File: config.mk
export PLATFORM = ihp-sg13g2
export DESIGN_NAME = wb_dest_pipe_sel
export DESIGN_NICKNAME = d
export VERILOG_FILES = /design/src/rtl/wb_dest_pipe_sel.sv
export SDC_FILE = /design/constraint.sdc
export NUM_CORES = 1
export LEC_CHECK = 0
export BUFFER_PORTS_ARGS = -buffer_cell sg13g2_buf_2
export CAP_MARGIN = 20
export CORE_UTILIZATION = 49
export CTS_BUF_LIST = sg13g2_buf_8 sg13g2_buf_16
export DETAILED_ROUTE_END_ITERATION = 6
export GPL_ROUTABILITY_DRIVEN = 0
export PLACE_DENSITY = 0.82
export SYNTH_ARGS = -nofsm -noshare
export SYNTH_HDL_FRONTEND = slang
export SYNTH_SLANG_ARGS = --single-unit
File: constraint.sdc
create_clock -name clk -period 1.2 [get_ports clk]
set_input_delay 0.24 -clock clk [delete_from_list [all_inputs] [get_ports clk]]
set_output_delay 0.24 -clock clk [all_outputs]
set_load 0.05 [all_outputs]
File: src/rtl/wb_dest_pipe_sel.sv
// Write-back destination selector: picks one of N_SRC candidate register
// addresses, carries it through a DEPTH-stage valid-tagged pipeline with
// stall/flush, and flags read-after-write hazards against in-flight entries.
module wb_dest_pipe_sel #(
  parameter int ADDR_W      = 5,
  parameter int N_SRC       = 5,
  parameter int SEL_W       = 3,
  parameter int DEPTH       = 2,
  parameter int SUPPRESS_R0 = 1
) (
  input  logic                      clk,
  input  logic                      reset,
  input  logic [N_SRC*ADDR_W-1:0]   src_addr,
  input  logic [SEL_W-1:0]          sel,
  input  logic                      sel_valid,
  input  logic                      stall,
  input  logic                      flush,
  input  logic [ADDR_W-1:0]         rd_addr_a,
  input  logic [ADDR_W-1:0]         rd_addr_b,
  output logic [ADDR_W-1:0]         wb_addr,
  output logic                      wb_valid,
  output logic                      hazard_a,
  output logic                      hazard_b,
  output logic [2:0]                inflight,
  output logic                      sel_err
);

  localparam logic [SEL_W:0] NSRC_L = (SEL_W+1)'(N_SRC);

  logic [DEPTH-1:0][ADDR_W-1:0] addr_q, addr_d;
  logic [DEPTH-1:0]             vld_q, vld_d;
  logic                         sel_err_q, sel_err_d;
  logic [ADDR_W-1:0]            sel_addr;
  logic                         sel_bad;
  logic                         cap_vld;

  // Source mux; out-of-range selects fall back to the last source
  always_comb begin
    sel_addr = src_addr[(N_SRC-1)*ADDR_W +: ADDR_W];
    for (int i = 0; i < N_SRC; i++)
      if (sel == SEL_W'(i)) sel_addr = src_addr[i*ADDR_W +: ADDR_W];
  end

  assign sel_bad = ({1'b0, sel} >= NSRC_L);
  // Writes to r0 are architecturally dead, so they never become valid
  assign cap_vld = sel_valid && !((SUPPRESS_R0 != 0) && (sel_addr == '0));

  // Next-state: flush beats stall beats normal shift
  always_comb begin
    addr_d    = addr_q;
    vld_d     = vld_q;
    sel_err_d = sel_err_q;
    if (flush) begin
      vld_d = '0;
    end else if (!stall) begin
      addr_d[0] = sel_addr;
      vld_d[0]  = cap_vld;
      for (int k = 1; k < DEPTH; k++) begin
        addr_d[k] = addr_q[k-1];
        vld_d[k]  = vld_q[k-1];
      end
      if (sel_valid && sel_bad) sel_err_d = 1'b1;
    end
  end

  // Pipeline registers and sticky select-error flag
  always_ff @(posedge clk or posedge reset) begin
    if (reset) begin
      addr_q    <= '0;
      vld_q     <= '0;
      sel_err_q <= 1'b0;
    end else begin
      addr_q    <= addr_d;
      vld_q     <= vld_d;
      sel_err_q <= sel_err_d;
    end
  end

  // Hazard match and occupancy count, from registered state only
  always_comb begin
    hazard_a = 1'b0;
    hazard_b = 1'b0;
    inflight = 3'd0;
    for (int k = 0; k < DEPTH; k++) begin
      inflight = inflight + 3'(vld_q[k]);
      if (vld_q[k] && (rd_addr_a != '0) && (addr_q[k] == rd_addr_a)) hazard_a = 1'b1;
      if (vld_q[k] && (rd_addr_b != '0) && (addr_q[k] == rd_addr_b)) hazard_b = 1'b1;
    end
  end

  assign wb_addr  = addr_q[DEPTH-1];
  assign wb_valid = vld_q[DEPTH-1];
  assign sel_err  = sel_err_q;

endmodule

* Word level (Yosys, flattened, before mapping)
Index checks and enable logic that the tools add are counted.
** Storage, ports and cells
- Register bits after elaboration :: 13
- Input bits :: 43
- Logic and storage cells :: 45
** Operators by class
- Add/sub/neg operators :: 1
- Magnitude comparators :: 1
- Equality and inequality tests :: 9
- Muxes and demuxes :: 11
- Bitwise operators :: 2
- Reductions and logical operators :: 17
** Operators with widths (count)
- 2-to-1 mux 5 bit :: 5
- == test 5 bit :: 4
- logical AND 1 bit :: 10
- nonzero test 5 bit :: 2
- == test 3 x 2 -> 1 bit (second input constant) :: 2
- logical NOT 5 bit :: 1
- 2-to-1 mux 1 bit :: 4
- 2-to-1 mux 2 bit :: 2
- == test 3 x 1 -> 1 bit (second input constant) :: 1
- == test 3 bit (second input constant) :: 1
- >= comparator 3 bit (second input constant) :: 1
- logical NOT 3 bit :: 1
- AND reduction 3 bit :: 1
- adder 1 x 1 -> 2 bit :: 1
- inequality test 2 x 1 -> 1 bit (second input constant) :: 1
- NOT 1 bit :: 2
- AND reduction 2 bit :: 1
- logical NOT 1 bit :: 1

* Logic depth before layout (Yosys ltp)
Gate-level depths: netlist (run 1).
- Depth in word-level cells :: 11
- Gate-level depth with buffers :: 6
- Depth with buffers taken out :: 5

* Worst setup path before layout (run 1)
OpenSTA, ideal clock, no wires.
- Kind :: input -> output
- Start point :: input rd_addr_a[3]
- End point :: output hazard_a
- Arrival time :: 0.943 ns
- Path slack :: 0.017 ns
- Stages :: 4
- Buffers on the path :: 0
- Path through :: xor2_1 > nor4_1 > nand3_1 > a22oi_1
** Between the ends
- Word-level cells in the longest chain between the ends :: 5
** RTL lines
- start: declaration :: RTL line 18 : input logic [ADDR_W-1:0] rd_addr_a,
- nonzero test 5 bit :: RTL line 86 : if (vld_q[k] && (rd_addr_a != '0) && (addr_q[k] == rd_addr_a)) hazard_a = 1'b1;
- logical AND 1 bit (2 in series) :: RTL line 86
- 2-to-1 mux 1 bit :: RTL line 86
- 2-to-1 mux 1 bit (*) :: RTL line 86
- end: declaration :: RTL line 22 : output logic hazard_a,
Every way passes the cells marked *; elsewhere a longest branch is shown, timed or not.

* Final worst setup path (run 1)
- Start point :: register addr_q (netlist bit wb_addr[2])
- End point :: output hazard_a
** Between the ends
- Word-level cells in the longest chain between the ends :: 3
** RTL lines
- start: declaration :: RTL line 30 : logic [DEPTH-1:0][ADDR_W-1:0] addr_q, addr_d;
- start signal: assignment :: RTL line 73 : addr_q <= addr_d;
- == test 5 bit :: RTL line 86
- logical AND 1 bit :: RTL line 86
- 2-to-1 mux 1 bit :: RTL line 86
No other way between the ends.

==> flow_summary.toml, run 1 <==
[cts]
cts_tree = "done"
cts_inserted_buffers = 3
clk_latency_ps = 130
cts_buffer_depth = 2
htreeDepth = 1
clock_sinks = 13
ctsRootBufferMaster = "buf_8"
postCtsHoldBufs = 0
clkTransAtPathRegs_ps = 30

[run_status]
violations = "setup timing"
status = "complete, but fails checks"

[setup_path]
r2r_cells = 4
timing.rr.start = "addr_q[3]$_DFFE_PP0P_"
crit_required_ps = 960
start_kind = "register"
critPathSlowestCell = "dfrbpq_2"
critPathKind = "reg2out"
slowest_delay_ps = 200
cp-startpoint = "wb_addr[2]$_DFFE_PP0P_"
crit_chain = "xor2_1 > nor4_2 > nand3_1 > a22oi_1 > buf_8"
worstPathMaxFanout = 4
worstPathArrival_ps = 1010
end_kind = "output pin"

[global_routing]
grt.total_usage_pct = 6.891
gr-total-overflow = 0
grt_max_degree = 9
grt_pass1_vias = 1082
grt_pass1_wl_um = 6969
grt_antenna_before_repair = 0

[floorplanning]
core_area_mm2 = 0.003716
die_x_um = 97.18
ios = 55
die_y_um = 97.18
floorplan.die_area_mm2 = 0.009443
taps = 0
num_rows = 16
start_util_pct = 50.98

[detailed_routing]
drt-pass1-iter-count = 4
wl_per_cell_um = 25.34
routed_wl_um = 4535
vias = 1022
post-route-drc-count = 0
drt.antenna.violating_nets = 0
drt_iter0_drc = 57
viasPerCell = 5.709

[min_path]
worstHoldStart = "flush"
min_path_type = "in2reg"
min_path_cells = 2

[layout]
num_antenna_cells = 0
final_cell_mix = "buf_2 (53), xor2_1 (17), buf_1 (13), nor2_1 (10), mux2_1 (9)"
utilization_pct = 68.26
final_common_cell = "buf_2"
area_growth_pct = 33.91
drive_above_1_share_pct = 41.34
final_nets = 223

[synth]
synth_cell_types = 25
synth.avg_cell_area_um2 = 16.19
synth.net_count = 160
synth-simple-area-share_pct = 17.53
synthCells = 117
netlist.area_leader.share_pct = 33.62
ys_seq_area_share_pct = 33.62
synth_top_area_cell = "dfrbpq_1"
synth_compound_area_share_pct = 10.53
synth.area.mux_share_pct = 14.66
synth_area_leaders = "dfrbpq_1 (34%), xor2_1 (13%), mux2_1 (8.6%), mux4_1 (6.0%), nor4_1 (4.0%)"
syn_area_mm2 = 0.001894
synthXorXnorAreaFrac_pct = 16.09
synth_comb_area_leader = "simple AND/OR/NAND/NOR gates"
ys_ff_latch = 13
ys_warn_count = 1

[pwr]
p_per_area_mw_per_mm2 = 570.9
vdd_drop_max_mv = 1.833
leakage_nw = 94.18

[timing]
period_minus_slack_ps = 1245
setup_violations = 2
finClkSkew_ps = 0.2747
rsz0062_at_grt = "true"
min_period_over_period_pct = 103.8
max_freq_mhz = 803.0
hold_violations = 0
drv_fanout = 0
maxSlewHeadroom_pct = 91.85
worst_slack_ps = -45.30
worst_pin_slew_ps = 204.4
slew_violations = 0

[placed_design]
dp_worst_setup_slack_ps = -9.339
port_buffers = 53
dp_hpwl_um = 3690

[flow_run]
maxCapViolations = 0
-- final cells by class --
type / instances / area, µm²
Timing Repair Buffer: 68 / 622.3
Inverter: 4 / 21.77
Sequential cell: 13 / 651.4
Clock buffer: 3 / 70.76
Multi-Input combinational cell: 89 / 1158
Tie cell: 1 / 7.258
Fill cell: 179 / 1179
Clock inverter: 1 / 5.443
-- routing by layer --
layer / track usage (%) / part of all wire (%) / vias to the layer above / wire [µm]
Metal3: 11.01 / 48 / 14 / 2178
Metal2: 17.38 / 51 / 464 / 2292
Metal1: - / - / 544 / -
Metal4: 0 / 1.4 / 0 / 64
Metal5: 0 / 0 / - / 0
-- state kept, by name, summed over array words and instances, names as in the netlist --
signal	count
addr_q	5
wb_addr	5
vld_q	2
sel_err	1
-- path summary, 6_finish.rpt --
kind,to,slack (ps)
worst max-delay path,hazard_a,-50
worst min-delay path,vld_q[1]$_DFFE_PP0P_,240
worst max register to register,addr_q[3]$_DFFE_PP0P_,620
worst min register to register,sel_err$_DFFE_PP0P_,280
max in group asynchronous,wb_addr[2]$_DFFE_PP0P_,570
min in group asynchronous,wb_addr[1]$_DFFE_PP0P_,430
-- worst max-delay path, delay by kind of cell, from the launching register on --
family                 cells  cell delay [ps]
flip-flops                 1              200
AO/OA/AOI/OAI              1              160
XOR/XNOR                   1              110
AND/OR/NAND/NOR            2              280
buffers and inverters      1              130
-- where the power goes --
group	internal [mW]	total (mW)	switching [mW]
clock	0.187	0.286	0.0988
sequential	0.672	0.728	0.0563
combinational	0.204	0.434	0.231
total	1.06	1.45	0.386
-- cell usage after synthesis, drive strengths merged --
library cell / count
a21o: 1
a21oi: 11
a22oi: 4
and2: 1
and3: 1
buf: 10
dfrbpq: 13
inv: 4
mux2: 9
mux4: 3
nand2: 2
nand2b: 1
nand3: 4
nor2: 11
nor2b: 7
nor3: 3
nor4: 7
o21ai: 3
tielo: 1
xnor2: 4
xor2: 17
-- stage by stage --
step | setup TNS (ps) | power, mW | instances | hold WS [ps] | area (µm²)
floorplan | 0 | 0.9911 | 117 | 292.7 | 1894
global placement | 0 | 1.095 | 168 | 270.6 | 2322
detailed placement | -9.339 | 1.109 | 168 | 275.5 | 2322
CTS | -27.96 | 1.422 | 176 | 239.6 | 2488
global route | -158.4 | 1.512 | 179 | 245.8 | 2537
finish | -85.10 | 1.448 | 179 | 242.8 | 2537
-- repair_timing --
| item | CTS | global route |
|---|---|---|
| gates resized for setup | 11 | 5 |
| pin swaps | 12 | 6 |
| setup buffers | 4 | 3 |
| endpoints found under the setup margin | 2 | 2 |
-- logic make-up after synthesis --
kind of cell	count (synthesis)
multiplexers	12
flip-flops	13
AO/OA/AOI/OAI	19
buffers and inverters	14
AND/OR/NAND/NOR	37
other	1
XOR/XNOR	21
No activity file was read; power rests on OpenSTA's default activity.
==> inputs of run 2 (changes only) <==
==> constraint.sdc (replaced) <==
create_clock -name clk -period 1.2 [get_ports clk]
set_input_delay 0.12 -clock clk [delete_from_list [all_inputs] [get_ports clk]]
set_output_delay 0.12 -clock clk [all_outputs]
set_load 0.05 [all_outputs]
==> run 2 against run 1 <==
Net effect:
- the run now ends clean
- power shrank 2.5%
- first-iteration DRC count grew 16%
- routed wire length shrank 3.3%
- global-route usage shrank 0.25 points
- clock skew is essentially flat
- count of clock-buffer cells in the layout is the same
- sequential share of layout area grew 0.57 points
- maximum frequency grew 7.7%
- cell count shrank 4.5%
- clock power is essentially flat
- sequential power shrank 1%
- final area shrank 4.1%
==> flow_summary.toml, run 2 (synthesis gave the netlist of run 1 again) <==
[setup_path]
slowest_delay_ps = 210
critPathTopFamily = "simple AND/OR/NAND/NOR gates"
crit_required_ps = 1080
start_kind = "register"
critPathSlowestCell = "dfrbpq_1"
ff2ff_setup_slack_ps = 680
critPathKind = "reg2out"
worstPathMaxFanout = 4
crit_chain = "xor2_1 > nor4_2 > nand3_1 > a22oi_1 > buf_4"
worstPathArrival_ps = 1040
end_kind = "output pin"
path_buf_inv = 1

[floorplanning]
floorplan.die_area_mm2 = 0.009443
die_x_um = 97.18
num_rows = 16
die_y_um = 97.18
start_util_pct = 50.98
taps = 0
core_area_mm2 = 0.003716
ios = 55

[timing]
max_freq_mhz = 864.8
worst_pin_slew_ps = 218.5
drv_fanout = 0
maxSlewHeadroom_pct = 91.28
hold_violations = 0
rsz0062_at_grt = "false"
worst_slack_ps = 43.65
finClkSkew_ps = 0.2936
tns_ps = 0
period_minus_slack_ps = 1156
slew_violations = 0
min_period_over_period_pct = 96.36
setup_violations = 0

[global_routing]
grt.total_usage_pct = 6.642
gr-total-overflow = 0
grt_pass1_vias = 1080
grt_antenna_before_repair = 0
grt_max_degree = 9
grt_pass1_wl_um = 6847

[run_status]
status = "finished clean"

[cts]
htreeDepth = 1
cts_tree = "done"
postCtsHoldBufs = 0
clock_sinks = 13
clkTransAtPathRegs_ps = 30
clk_latency_ps = 130
cts_buffer_depth = 2
ctsRootBufferMaster = "buf_8"
cts_inserted_buffers = 3

[placed_design]
port_buffers = 53
dp_worst_setup_slack_ps = 162.3
dp_hpwl_um = 3725

[detailed_routing]
viasPerCell = 5.830
drt-pass1-iter-count = 4
post-route-drc-count = 0
vias = 997
routed_wl_um = 4387
wl_per_cell_um = 25.65
drt.antenna.violating_nets = 0
drt_iter0_drc = 66

[pwr]
leakage_nw = 95.41
vdd_drop_max_mv = 4.455
p_per_area_mw_per_mm2 = 580.5

[layout]
area_growth_pct = 28.45
drive_above_1_share_pct = 37.43
final_cell_mix = "buf_2 (51), xor2_1 (17), dfrbpq_1 (12), nor2_1 (10), mux2_1 (9)"
final_common_cell = "buf_2"
final_nets = 215
num_antenna_cells = 0
fillCellCount = 197

[flow_run]
maxCapViolations = 0

[min_path]
min_path_type = "in2reg"
==> run 2: cell count changes in the layout (fill, tap and decap cells not counted) <==
| cell | delta |
|---|---|
| nor4_2 | -1 |
| buf_8 | -2 |
| buf_2 | -2 |
| buf_1 | -6 |
| dfrbpq_1 | +7 |
| nor4_1 | +1 |
| dfrbpq_2 | -7 |
| buf_4 | +2 |
==> run 2: cell type report <==
cell class                 instances  area (µm²)  area share (%)
timing repair buffer              60       542.5           22.30
clock buffer                       3       70.76           2.908
tie                                1       7.258          0.2983
inverter                           4       21.77          0.8949
multi-input combinational         89        1147           47.13
sequential                        13       638.7           26.25
clock inverter                     1       5.443          0.2237
==> run 2: metal layers <==
metal   vias to the layer above  wire length, µm  track usage, %
Metal5                        -                0               0
Metal4                        0              118          0.1595
Metal3                       24             2213           10.93
Metal2                      448             2055           16.16
Metal1                      525                -               -
==> run 2: power breakdown <==
group | switching [mW] | internal, mW | total [mW]
combinational | 0.217 | 0.187 | 0.404
sequential | 0.0606 | 0.661 | 0.721
clock | 0.100 | 0.187 | 0.287
==> run 2: worst reg2reg max path, stage by stage, from the launching register on <==
cell and delay, ps:
dfrbpq_1 240, nand2b_1 80, a21oi_1 80
==> run 2: metrics by stage <==
stage	hold WS [ps]	std cells	util [%]	cell area (µm²)	total power, mW
6_report	128.1	171	65.48	2433	1.412
2_1_floorplan	172.7	117	-	1894	0.9911
4_1_cts	124.2	171	64.26	2388	1.400
3_5_place_dp	260.5	167	62.21	2312	1.108
3_3_place_gp	249.9	167	62.21	2312	1.095
5_1_grt	127.0	171	65.48	2433	1.471
==> run 2: final timing paths <==
kind | startpoint | to | cells after the start
setup / recovery | addr_q[3]$_DFFE_PP0P_ | hazard_b | 5
hold / removal | flush | vld_q[1]$_DFFE_PP0P_ | 2
setup reg to reg | vld_q[0]$_DFFE_PP0P_ | vld_q[1]$_DFFE_PP0P_ | 2
hold reg to reg | sel_err$_DFFE_PP0P_ | sel_err$_DFFE_PP0P_ | 2
max in group asynchronous | reset | wb_addr[0]$_DFFE_PP0P_ | 3
min in group asynchronous | reset | sel_err$_DFFE_PP0P_ | 2
==> run 2: timing repair <==
action | 4_1_cts | 5_1_grt
resized for setup | 0 | 6
endpoints found under the setup margin | 0 | 2
setup buffers | 0 | 0
